--- config.mk ---
export PLATFORM = ihp-sg13g2
export DESIGN_NAME = reaction_session_ctrl
export DESIGN_NICKNAME = d
export VERILOG_FILES = /design/src/rtl/reaction_pkg.sv /design/src/rtl/bin2bcd_seq.sv /design/src/rtl/reaction_session_ctrl.sv
export SDC_FILE = /design/constraint.sdc
export NUM_CORES = 1
export LEC_CHECK = 0
export ABC_AREA = 1
export BUFFER_PORTS_ARGS = -buffer_cell sg13g2_buf_2
export CORE_UTILIZATION = 46
export DETAILED_ROUTE_END_ITERATION = 16
export PLACE_DENSITY = 0.73
export SLEW_MARGIN = 20
export SYNTH_ARGS = -nofsm -noshare
export SYNTH_HDL_FRONTEND = slang
export SYNTH_SLANG_ARGS = --single-unit
--- constraint.sdc ---
create_clock -name i_clk -period 1.89 [get_ports i_clk]
set_input_delay 0.189 -clock i_clk [delete_from_list [all_inputs] [get_ports i_clk]]
set_output_delay 0.189 -clock i_clk [all_outputs]
set_load 0.005 [all_outputs]
--- src/rtl/reaction_pkg.sv ---
// ----------------------------------------------------------------------------
// reaction_pkg
// Shared types and constants for the reaction-timer session controller.
//   session_state_t : session FSM encoding
//   BCD_W / MS_W    : BCD digit width and binary millisecond width
//   ms_to_bcd()     : elaboration-time helper that turns a millisecond
//                     constant into four packed BCD digits
// ----------------------------------------------------------------------------
package reaction_pkg;

    localparam int BCD_W = 4;
    localparam int MS_W  = 14;

    typedef enum logic [2:0] {
        IDLE,
        ARM,
        WAIT,
        ACCUM,
        GAP,
        CONVERT,
        DONE
    } session_state_t;

    // Only used on constants, so the divide/modulo never reaches hardware.
    function automatic logic [4*BCD_W-1:0] ms_to_bcd(input int unsigned v);
        logic [4*BCD_W-1:0] r;
        int unsigned        t;
        r = '0;
        t = v;
        for (int i = 0; i < 4; i++) begin
            r[i*BCD_W +: BCD_W] = BCD_W'(t % 10);
            t = t / 10;
        end
        return r;
    endfunction

endpackage

--- src/rtl/bin2bcd_seq.sv ---
// ----------------------------------------------------------------------------
// bin2bcd_seq
// Sequential double-dabble converter: one input bit per clock.
// o_done pulses for one cycle MS_W clocks after i_start is sampled.
// Ports:
//   i_clk, i_rst : clock, synchronous active-high reset
//   i_start      : single-cycle pulse, samples i_bin
//   i_bin        : binary value (must be <= 9999)
//   o_done       : single-cycle pulse, o_bcd valid
//   o_bcd        : {thousands, hundreds, tens, units}
// ----------------------------------------------------------------------------
module bin2bcd_seq
    import reaction_pkg::*;
(
    input  logic                 i_clk,
    input  logic                 i_rst,
    input  logic                 i_start,
    input  logic [MS_W-1:0]      i_bin,
    output logic                 o_done,
    output logic [4*BCD_W-1:0]   o_bcd
);

    logic [MS_W-1:0]    r_bin;
    logic [4*BCD_W-1:0] r_bcd;
    logic [3:0]         r_cnt;
    logic               r_busy;
    logic               r_done;
    logic [4*BCD_W-1:0] w_adj;

    // Add 3 to any digit >= 5 so the following left shift carries correctly.
    always_comb begin
        w_adj = r_bcd;
        for (int i = 0; i < 4; i++) begin
            if (r_bcd[i*BCD_W +: BCD_W] >= 4'd5)
                w_adj[i*BCD_W +: BCD_W] = r_bcd[i*BCD_W +: BCD_W] + 4'd3;
        end
    end

    always_ff @(posedge i_clk) begin
        if (i_rst) begin
            r_busy <= 1'b0;
            r_done <= 1'b0;
            r_cnt  <= '0;
        end else begin
            r_done <= 1'b0;
            if (i_start) begin
                r_bin  <= i_bin;
                r_bcd  <= '0;
                r_cnt  <= 4'(MS_W);
                r_busy <= 1'b1;
            end else if (r_busy) begin
                {r_bcd, r_bin} <= {w_adj, r_bin} << 1;
                r_cnt          <= r_cnt - 4'd1;
                if (r_cnt == 4'd1) begin
                    r_busy <= 1'b0;
                    r_done <= 1'b1;
                end
            end
        end
    end

    assign o_done = r_done;
    assign o_bcd  = r_bcd;

endmodule

--- src/rtl/reaction_session_ctrl.sv ---
// ----------------------------------------------------------------------------
// reaction_session_ctrl
// Runs a session of N_TRIALS reaction trials: fires the timer, collects each
// result, waits GAP_CYCLES between trials, tracks best and mean, and drives
// the 4-digit display (live pass-through while running, best/mean when done).
// Ports:
//   i_clk, i_rst           : clock, synchronous active-high reset
//   i_go                   : pulse, start session (IDLE/DONE only)
//   i_show_best            : level, in DONE selects best (1) or mean (0)
//   i_rt_done, i_rt_late   : timer result strobe and timeout qualifier
//   i_rt_d0..i_rt_d3       : timer BCD result digits, d0 = units
//   o_rt_start             : one-cycle start pulse to the timer
//   o_busy, o_done         : session running / session complete
//   o_trial_idx            : current trial, 0-based
//   o_late_cnt             : late trials this session, saturating
//   o_disp_d0..o_disp_d3   : BCD display digits
// ----------------------------------------------------------------------------
module reaction_session_ctrl
    import reaction_pkg::*;
#(
    parameter int unsigned N_TRIALS   = 4,
    parameter int unsigned GAP_CYCLES = 50_000_000,
    parameter int unsigned LATE_SCORE = 9999
)(
    input  logic             i_clk,
    input  logic             i_rst,
    input  logic             i_go,
    input  logic             i_show_best,
    input  logic             i_rt_done,
    input  logic             i_rt_late,
    input  logic [BCD_W-1:0] i_rt_d0,
    input  logic [BCD_W-1:0] i_rt_d1,
    input  logic [BCD_W-1:0] i_rt_d2,
    input  logic [BCD_W-1:0] i_rt_d3,
    output logic             o_rt_start,
    output logic             o_busy,
    output logic             o_done,
    output logic [3:0]       o_trial_idx,
    output logic [3:0]       o_late_cnt,
    output logic [BCD_W-1:0] o_disp_d0,
    output logic [BCD_W-1:0] o_disp_d1,
    output logic [BCD_W-1:0] o_disp_d2,
    output logic [BCD_W-1:0] o_disp_d3
);

    localparam int              LOG2N     = $clog2(N_TRIALS);
    localparam int              SUM_W     = 18;
    localparam int              GAP_W     = (GAP_CYCLES > 1) ? $clog2(GAP_CYCLES) : 1;
    localparam logic [MS_W-1:0] LATE_BIN  = MS_W'(LATE_SCORE);
    localparam logic [15:0]     LATE_BCD  = ms_to_bcd(LATE_SCORE);
    localparam logic [MS_W-1:0] BEST_INIT = 14'd9999;

    session_state_t      r_state, w_next;
    logic [SUM_W-1:0]    r_sum;
    logic [MS_W-1:0]     r_best_bin;
    logic [15:0]         r_best_bcd;
    logic [15:0]         r_mean_bcd;
    logic [MS_W-1:0]     r_score_bin;
    logic [15:0]         r_score_bcd;
    logic                r_score_late;
    logic [3:0]          r_trial_idx;
    logic [3:0]          r_late_cnt;
    logic [GAP_W-1:0]    r_gap_cnt;
    logic                r_rt_start, r_busy, r_done, r_bcd_start;
    logic [15:0]         r_disp;

    logic [MS_W-1:0]     w_d0, w_d1, w_d2, w_d3, w_bin, w_mean;
    logic                w_nonbcd, w_late, w_last, w_gap_end, w_go_ok;
    logic                w_bcd_done;
    logic [15:0]         w_bcd;

    // BCD -> binary with shifts only: 1000 = 1024-16-8, 100 = 64+32+4, 10 = 8+2.
    assign w_d0     = {10'd0, i_rt_d0};
    assign w_d1     = {10'd0, i_rt_d1};
    assign w_d2     = {10'd0, i_rt_d2};
    assign w_d3     = {10'd0, i_rt_d3};
    assign w_bin    = ((w_d3 << 10) - (w_d3 << 4) - (w_d3 << 3))
                    + ((w_d2 << 6) + (w_d2 << 5) + (w_d2 << 2))
                    + ((w_d1 << 3) + (w_d1 << 1))
                    + w_d0;
    assign w_nonbcd = (i_rt_d0 > 4'd9) || (i_rt_d1 > 4'd9) ||
                      (i_rt_d2 > 4'd9) || (i_rt_d3 > 4'd9);
    assign w_late   = i_rt_late || w_nonbcd;

    assign w_last    = (r_trial_idx == 4'(N_TRIALS - 1));
    assign w_gap_end = (r_gap_cnt == GAP_W'(GAP_CYCLES - 1));
    assign w_go_ok   = i_go && ((r_state == IDLE) || (r_state == DONE));
    assign w_mean    = r_sum[LOG2N +: MS_W];

    bin2bcd_seq u_bin2bcd (
        .i_clk   (i_clk),
        .i_rst   (i_rst),
        .i_start (r_bcd_start),
        .i_bin   (w_mean),
        .o_done  (w_bcd_done),
        .o_bcd   (w_bcd)
    );

    always_ff @(posedge i_clk) begin
        if (i_rst) r_state <= IDLE;
        else       r_state <= w_next;
    end

    always_comb begin
        w_next = r_state;
        case (r_state)
            IDLE:    if (i_go) w_next = ARM;
            ARM:     w_next = WAIT;
            WAIT:    if (i_rt_done) w_next = ACCUM;
            ACCUM:   w_next = w_last ? CONVERT : GAP;
            GAP:     if (w_gap_end) w_next = ARM;
            CONVERT: if (w_bcd_done) w_next = DONE;
            DONE:    if (i_go) w_next = ARM;
            default: w_next = IDLE;
        endcase
    end

    // Outputs are registered from the next state so they line up with it.
    always_ff @(posedge i_clk) begin
        if (i_rst) begin
            r_rt_start  <= 1'b0;
            r_busy      <= 1'b0;
            r_done      <= 1'b0;
            r_bcd_start <= 1'b0;
            r_sum       <= '0;
            r_best_bin  <= BEST_INIT;
            r_best_bcd  <= 16'h9999;
            r_mean_bcd  <= '0;
            r_late_cnt  <= '0;
            r_trial_idx <= '0;
            r_gap_cnt   <= '0;
            r_disp      <= '0;
        end else begin
            r_rt_start  <= (w_next == ARM);
            r_busy      <= (w_next == ARM) || (w_next == WAIT) || (w_next == ACCUM) ||
                           (w_next == GAP) || (w_next == CONVERT);
            r_done      <= (w_next == DONE);
            r_bcd_start <= (w_next == CONVERT) && (r_state != CONVERT);

            if (w_go_ok) begin
                r_sum       <= '0;
                r_best_bin  <= BEST_INIT;
                r_best_bcd  <= 16'h9999;
                r_late_cnt  <= '0;
                r_trial_idx <= '0;
            end

            if (r_state == ACCUM) begin
                r_sum <= r_sum + {{(SUM_W-MS_W){1'b0}}, r_score_bin};
                // Strict compare: ties keep the earlier best.
                if (r_score_bin < r_best_bin) begin
                    r_best_bin <= r_score_bin;
                    r_best_bcd <= r_score_bcd;
                end
                if (r_score_late && (r_late_cnt != 4'hF))
                    r_late_cnt <= r_late_cnt + 4'd1;
                if (!w_last) begin
                    r_trial_idx <= r_trial_idx + 4'd1;
                    r_gap_cnt   <= '0;
                end
            end

            if (r_state == GAP)
                r_gap_cnt <= r_gap_cnt + GAP_W'(1);

            if ((r_state == CONVERT) && w_bcd_done)
                r_mean_bcd <= w_bcd;

            if (r_state == DONE)
                r_disp <= i_show_best ? r_best_bcd : r_mean_bcd;
            else
                r_disp <= {i_rt_d3, i_rt_d2, i_rt_d1, i_rt_d0};
        end
    end

    // Score capture is pure data; it is only consumed in ACCUM after a WAIT hit.
    always_ff @(posedge i_clk) begin
        if ((r_state == WAIT) && i_rt_done) begin
            r_score_late <= w_late;
            r_score_bin  <= w_late ? LATE_BIN : w_bin;
            r_score_bcd  <= w_late ? LATE_BCD : {i_rt_d3, i_rt_d2, i_rt_d1, i_rt_d0};
        end
    end

    assign o_rt_start  = r_rt_start;
    assign o_busy      = r_busy;
    assign o_done      = r_done;
    assign o_trial_idx = r_trial_idx;
    assign o_late_cnt  = r_late_cnt;
    assign o_disp_d0   = r_disp[3:0];
    assign o_disp_d1   = r_disp[7:4];
    assign o_disp_d2   = r_disp[11:8];
    assign o_disp_d3   = r_disp[15:12];

endmodule
==> results of run 1 <==
-- layout make-up --
cell class	instances	area [um^2]
inverter	178	1050
sequential	185	9070
clock buffer	49	1500
timing repair buffer	322	2800
tie	185	1340
fill	2043	15400
multi-input combinational	894	8310
clock inverter	7	38.1
-- worst min-delay path, delay by kind of cell --
kind,cells,cell delay (ps)
buffers and inverters,1,80
and+or+nand+nor,1,50
AOI/OAI and AO/OA,1,50
-- layout by cell type, fill, tap and decap left out, types with 3 or more instances in the layout --
cell | Yosys | routed
sg13g2_buf_1 | 56 | 244
sg13g2_a22oi_1 | 24 | 24
sg13g2_dfrbpq_1 | 185 | 181
sg13g2_nand2_1 | 228 | 201
sg13g2_buf_16 | 0 | 21
sg13g2_nor3_1 | 22 | 18
sg13g2_inv_4 | 3 | 4
sg13g2_xor2_1 | 12 | 12
sg13g2_dfrbpq_2 | 0 | 4
sg13g2_and2_1 | 4 | 4
sg13g2_o21ai_1 | 179 | 179
sg13g2_nor2b_1 | 12 | 11
sg13g2_buf_8 | 2 | 41
sg13g2_buf_4 | 4 | 3
sg13g2_a21oi_1 | 127 | 109
sg13g2_xnor2_1 | 28 | 28
sg13g2_nor3_2 | 1 | 5
sg13g2_a221oi_1 | 13 | 13
sg13g2_tiehi | 1 | 185
sg13g2_a21o_1 | 9 | 9
sg13g2_buf_2 | 3 | 61
sg13g2_nor2_1 | 87 | 83
sg13g2_a21oi_2 | 5 | 23
sg13g2_inv_1 | 162 | 163
sg13g2_nand2_2 | 22 | 49
sg13g2_nor2_2 | 12 | 16
sg13g2_nand3_1 | 74 | 74
sg13g2_nand2b_1 | 17 | 17
sg13g2_nand4_1 | 10 | 10
sg13g2_inv_2 | 13 | 17
-- per-stage QoR --
| step | std cells | setup TNS, ps |
|---|---|---|
| 2_1_floorplan | 1507 | -5.41 |
| 3_3_place_gp | 1674 | -525 |
| 3_5_place_dp | 1674 | -1450 |
| 4_1_cts | 1801 | -968 |
| 5_1_grt | 1820 | -11700 |
| 6_report | 1820 | -2560 |
-- worst paths after layout --
path | end
hold reg to reg | r_mean_bcd[0]
setup / recovery | r_score_bin[0]
setup reg to reg | r_score_bin[0]
hold / removal | r_score_bin[2]
-- logic make-up after synthesis --
family,count (synthesis),synth area share (%)
buf+inv,243,8.29
compound gates,357,18.3
simple gates,496,21.6
xor+xnor,40,3.11
mux,1,0.0972
other cells,1,0.0389
flops,185,48.6
-- power breakdown --
group / internal, uW / switching (uW)
clock network: 2520 / 1260
registers: 5490 / 116
logic: 522 / 768
total: 8540 / 2150
-- flip-flops by register name, indices dropped and copies added, names as in the netlist, 14 cells and up --
register,cells
r_sum,16
r_best_bin,14
r_best_bcd,16
r_mean_bcd,16
r_gap_cnt,26
u_bin2bcd.o_bcd,16
u_bin2bcd.r_bin,14
r_score_bcd,15
r_score_bin,14
r_disp,16
-- timing repair --
| item | CTS | global route |
|---|---|---|
| gates resized for setup | 10 | 96 |
| hold buffers | 1 | 0 |
| hold endpoints to repair | 1 | 0 |
| pin swaps | 11 | 50 |
| setup buffers | 70 | 54 |
| setup endpoints to repair | 34 | 55 |
-- layer usage --
metal / share of wire [%] / vias to the layer above / global-route usage (%)
Metal2: 56 / 4429 / 22.6
Metal3: 40 / 289 / 12.9
Metal1: - / 5311 / -
Metal4: 4.3 / 2 / 0.0233
Metal5: 0.075 / - / 0
==> results.sh, run 1 <==
export IMPL_outcome="finished with violations"
export IMPL_violations_in_the_final_reports="max-fanout violations, negative setup slack"
export IMPL_max_fanout_violation_count=1
export IMPL_final_antenna_net_count=0
export IMPL_post_synthesis_area_per_instance_um2=14.1
export IMPL_critical_path_cell_count=26
export IMPL_num_vias=10031
export IMPL_port_buffers=48
export IMPL_synth_area_leaders="sg13g2_dfrbpq_1 (49%), sg13g2_nand2_1 (8.9%), sg13g2_o21ai_1 (8.7%), sg13g2_a21oi_1 (6.2%), sg13g2_inv_1 (4.7%)"
export IMPL_finalHoldViolCount=0
export IMPL_gp_routability_congestion=0.505
export IMPL_worst_slew_pin_transition_ps=390
export IMPL_max_stage_delay_ps=180
export IMPL_number_of_cts_inserted_buffers=49
export IMPL_critPathLaunchType="flop"
export IMPL_timing_slew_headroom_pct=84.5
export IMPL_die_area_um2=55900
export IMPL_dr_pass1_iters=4
export IMPL_skew_ps=5.88
export IMPL_dr_wl_metal4_mm=1.60
export IMPL_synth_yosys_warnings=1
export IMPL_dr_first_iter_drc_count=537
export IMPL_insertedDiodeCount=0
export IMPL_max_cap_viol_count=0
export IMPL_yosysMostFrequentCell="sg13g2_nand2_1"
export IMPL_clock_latency_on_the_worst_skew_pair_ps=380
export IMPL_ir_drop_mv=12.2
export IMPL_post_route_cells_drive_above_1_share_pct=13.7
export IMPL_sequential_element_share_of_the_synthesized_area_pct=48.6
export IMPL_finalPower_uw=10700
export IMPL_ys_types=32
export IMPL_clk_root_buffer_cell="sg13g2_buf_8"
export IMPL_grt_antenna_before_repair=0
export IMPL_die_h_um=236
export IMPL_groute_usage_overall_pct=8.64
export IMPL_remaining_drc_errors=0
export IMPL_post_dp_hpwl_mm=26.6
export IMPL_clock_pin_transition_on_the_worst_setup_and_hold_timing_paths_ps=30
export IMPL_post_route_period_util_pct=113
export IMPL_static_leakage_power_uw=1.11
export IMPL_place_area_um2=21300
export IMPL_mappedNetlistArea_um2=18700
export IMPL_critical_path_arrival_ps=2380
export IMPL_endpoint_class_of_the_critical_path="flop"
export IMPL_crit_type="flop to flop"
export IMPL_start_util_pct=47.2
export IMPL_max_freq_ghz=0.468
export IMPL_totalWireLength_mm=37.3
export IMPL_dp_slack_ps=-173
export IMPL_gr_total_overflow=0
export IMPL_nWellTaps=0
export IMPL_metal3RoutedLength_mm=14.8
export IMPL_number_of_placement_rows=52
export IMPL_final_instance_area_um2=24100
export IMPL_wire_length_of_the_first_global_routing_pass_mm=58.5
export IMPL_period_minus_slack_ps=2140
export IMPL_critPathMostFrequentCell="sg13g2_buf_1"
export IMPL_timing_reg2reg_setup_slack_ps=-250
export IMPL_slowest_cell_on_the_critical_path="sg13g2_dfrbpq_1"
export IMPL_post_drt_wl_per_cell_um=20.5
export IMPL_timing_critical_path_required_ps=2130
export IMPL_synth_largest_area_cell="sg13g2_dfrbpq_1"
export IMPL_clock_path_buffers=3
export IMPL_die_width_um=236
export IMPL_hold_start="i_rt_d0[1]"
export IMPL_holdWs_ps=26.0
export IMPL_cts_tree="done"
export IMPL_area_delta_synth_final_pct=29.2
export IMPL_worstHoldPathCells=3
export IMPL_power_per_cell_area_nw_per_um2=443
export IMPL_vias_per_cell=5.51
export IMPL_worst_r2r_path_depth=26
export IMPL_routedLengthmetal2_mm=20.8
export IMPL_synth_ff_latch_count=185
export IMPL_grt_pass1_vias=9660
export IMPL_crit_reg2reg_launch="r_score_bin[0]"
export IMPL_finalNetCount=1837
export IMPL_worst_hold_path_type="primary input to flop"
export IMPL_yosys_top_cells_count="sg13g2_nand2_1 (228), sg13g2_dfrbpq_1 (185), sg13g2_o21ai_1 (179), sg13g2_inv_1 (162), sg13g2_a21oi_1 (127)"
export IMPL_critPathLaunch="r_score_bin[0]"
export IMPL_netlist_area_leader_share_pct=48.6
export IMPL_finish_utilization_pct=61.0
export IMPL_rsz0062_at_grt="yes"
export IMPL_pin_count=49
export IMPL_grt_start_max_net_pins=17
export IMPL_crit_buf_inv=25
export IMPL_synth_top_flop_cell="sg13g2_dfrbpq_1"
export IMPL_setup_ws_ps=-246
export IMPL_crit_path_max_fanout=3
export IMPL_critical_path_top_delay_family="buffers and inverters"
export IMPL_finalMaxSlewViolations=0
export IMPL_cts_htree_levels=5
export IMPL_clock_sinks=185
export IMPL_core_um2=39500
export IMPL_post_synth_inst_count=1323
export IMPL_setup_viol=41
(Power assumes the default switching activity.)
==> run 2: changes to the inputs <==
--- a/config.mk
+++ b/config.mk
@@ -9,7 +9,7 @@
 export BUFFER_PORTS_ARGS = -buffer_cell sg13g2_buf_2
 export CORE_UTILIZATION = 46
 export DETAILED_ROUTE_END_ITERATION = 16
-export PLACE_DENSITY = 0.73
+export PLACE_DENSITY = 0.7
 export SLEW_MARGIN = 20
 export SYNTH_ARGS = -nofsm -noshare
 export SYNTH_HDL_FRONTEND = slang
==> constraint.sdc (replaced) <==
create_clock -name i_clk -period 2.2 [get_ports i_clk]
set_input_delay 0.22 -clock i_clk [delete_from_list [all_inputs] [get_ports i_clk]]
set_output_delay 0.22 -clock i_clk [all_outputs]
set_load 0.005 [all_outputs]
==> run 2 against run 1 <==
Against the previous run:
- the run still ends with max-fanout violations, negative setup slack unresolved
- via count is 7.8% lower
- die area unchanged
- flip-flop and latch count did not move
- setup slack gained 90 ps
- clock skew increased by 1.3 ps
- core utilization fell by 4.0 points
- count of clock-buffer cells in the layout did not move
- global-route usage shrank 0.66 points
- power shrank 16%
- combinational power decreased by 30%
- sequential share of layout area rose by 2.7 points
- maximum frequency down 9.3%
- highest routed layer is now Metal4
==> results.sh, run 2 (synthesis gave the netlist of run 1 again) <==
export IMPL_cts_tree="done"
export IMPL_dp_slack_ps=32.9
export IMPL_port_buffers=48
export IMPL_critical_path_arrival_ps=2570
export IMPL_skew_ps=7.22
export IMPL_final_common_cell="sg13g2_nand2_1"
export IMPL_largest_reg_flops=26
export IMPL_post_route_period_util_pct=107
export IMPL_pin_count=49
export IMPL_clock_sinks=185
export IMPL_rsz0062_at_grt="yes"
export IMPL_max_freq_ghz=0.424
export IMPL_post_route_cells_drive_above_1_share_pct=10.1
export IMPL_slowest_cell_on_the_critical_path="sg13g2_dfrbpq_2"
export IMPL_post_dp_hpwl_mm=26.0
export IMPL_remaining_drc_errors=0
export IMPL_max_fanout_violation_count=1
export IMPL_finalMaxSlewViolations=0
export IMPL_crit_path_max_fanout=3
export IMPL_rr_endpoint="r_gap_cnt[2]"
export IMPL_num_vias=9251
export IMPL_holdWs_ps=47.4
export IMPL_area_delta_synth_final_pct=20.6
export IMPL_worstHoldPathCells=2
export IMPL_finish_utilization_pct=57.0
export IMPL_fin_cells=1687
export IMPL_die_width_um=236
export IMPL_timing_slew_headroom_pct=85.4
export IMPL_max_stage_delay_ps=190
export IMPL_cts_hold_fix_buffers=0
export IMPL_setup_viol=2
export IMPL_critPathMostFrequentCell="sg13g2_buf_1"
export IMPL_endpoint_class_of_the_critical_path="flop"
export IMPL_final_antenna_net_count=0
export IMPL_violations_in_the_final_reports="max-fanout violations, negative setup slack"
export IMPL_groute_usage_overall_pct=7.99
export IMPL_dr_first_iter_drc_count=485
export IMPL_max_cap_viol_count=0
export IMPL_die_h_um=236
export IMPL_setup_ws_ps=-156
export IMPL_vias_per_cell=5.48
export IMPL_finalNetCount=1704
export IMPL_post_drt_wl_per_cell_um=20.5
export IMPL_clock_path_buffers=3
export IMPL_dr_pass1_iters=4
export IMPL_number_of_placement_rows=52
export IMPL_worst_hold_path_type="primary input to flop"
export IMPL_clk_root_buffer_cell="sg13g2_buf_8"
export IMPL_start_util_pct=47.2
export IMPL_grt_start_max_net_pins=17
export IMPL_insertedDiodeCount=0
export IMPL_cts_htree_levels=5
export IMPL_gp_routability_congestion=0.490
export IMPL_clock_pin_transition_on_the_worst_setup_and_hold_timing_paths_ps=30
export IMPL_wire_length_of_the_first_global_routing_pass_mm=53.7
export IMPL_timing_critical_path_required_ps=2410
export IMPL_holdPathEnd="u_bin2bcd.r_cnt[1]"
export IMPL_period_minus_slack_ps=2360
export IMPL_grt_pass1_vias=8854
export IMPL_regMostFlops="r_gap_cnt"
export IMPL_ir_drop_mv=7.81
export IMPL_gr_total_overflow=0
export IMPL_timing_reg2reg_setup_slack_ps=-160
export IMPL_power_per_cell_area_nw_per_um2=398
export IMPL_crit_type="flop to flop"
export IMPL_number_of_cts_inserted_buffers=49
export IMPL_nWellTaps=0
export IMPL_critPathLaunchType="flop"
export IMPL_worst_slew_pin_transition_ps=366
export IMPL_totalWireLength_mm=34.6
export IMPL_die_area_um2=55900
export IMPL_crit_reg2reg_launch="r_gap_cnt[1]"
export IMPL_grt_antenna_before_repair=0
export IMPL_outcome="finished with violations"
export IMPL_placed_cells=1578
export IMPL_static_leakage_power_uw=1.17
export IMPL_finalHoldViolCount=0
export IMPL_core_um2=39500
export IMPL_worst_r2r_path_depth=28
export IMPL_clock_latency_on_the_worst_skew_pair_ps=380
export IMPL_hold_start="i_rst"
export IMPL_final_cell_mix="sg13g2_nand2_1 (225), sg13g2_tiehi (185), sg13g2_dfrbpq_1 (181), sg13g2_o21ai_1 (179), sg13g2_inv_1 (168)"
## run 2: how the worst max path moves through the flow
stage / startpoint / to
2_1_floorplan: i_rt_d3[0] / r_score_bin[12]
3_3_place_gp: i_rt_d3[2] / r_score_bin[12]
3_5_place_dp: i_rt_d1[2] / r_score_bin[12]
4_1_cts: r_gap_cnt[1] / r_gap_cnt[23]
5_1_grt: r_gap_cnt[1] / r_gap_cnt[2]
6_report: r_gap_cnt[1] / r_gap_cnt[2]
## run 2: layout make-up
| class | instances | area [um^2] |
|---|---|---|
| tie cells | 185 | 1340 |
| clock buffers | 49 | 1500 |
| clock inverters | 7 | 38.1 |
| flip-flops and latches | 185 | 9070 |
| inverters | 178 | 1010 |
| multi-input cells | 894 | 8080 |
| fillers | 2206 | 17000 |
| repair buffers | 189 | 1470 |
## run 2: timing repair
item,4_1_cts,5_1_grt
gates resized for setup,0,15
endpoints found under the setup margin,0,19
setup buffers,0,53
## run 2: through the flow
stage	total power, uW	setup TNS, ps	instance area, um^2
floorplan	5530	0	20000
global placement	5720	0	20500
detailed placement	5740	0	20500
CTS	8980	0	22100
global route	9280	-965	22500
finish	8960	-169	22500
## run 2: worst max-delay path, delay by kind of cell (launching register included)
kind	cells	cell delay (ps)
compound gates	1	170
buf+inv	26	1750
flops	1	190
simple gates	1	80
## run 2: routing by layer
metal	global-route usage [%]	wire length (um)	up-vias
Metal1	-	-	5030
Metal2	19.8	18500	4008
Metal3	12.7	14700	213
Metal4	0.101	1400	0
Metal5	0	0	-
## run 2: power by group
part	internal [uW]	total [uW]	switching, uW
sequential	4720	4820	95.4
combinational	332	906	574
clock	2170	3240	1070
total	7220	8960	1740
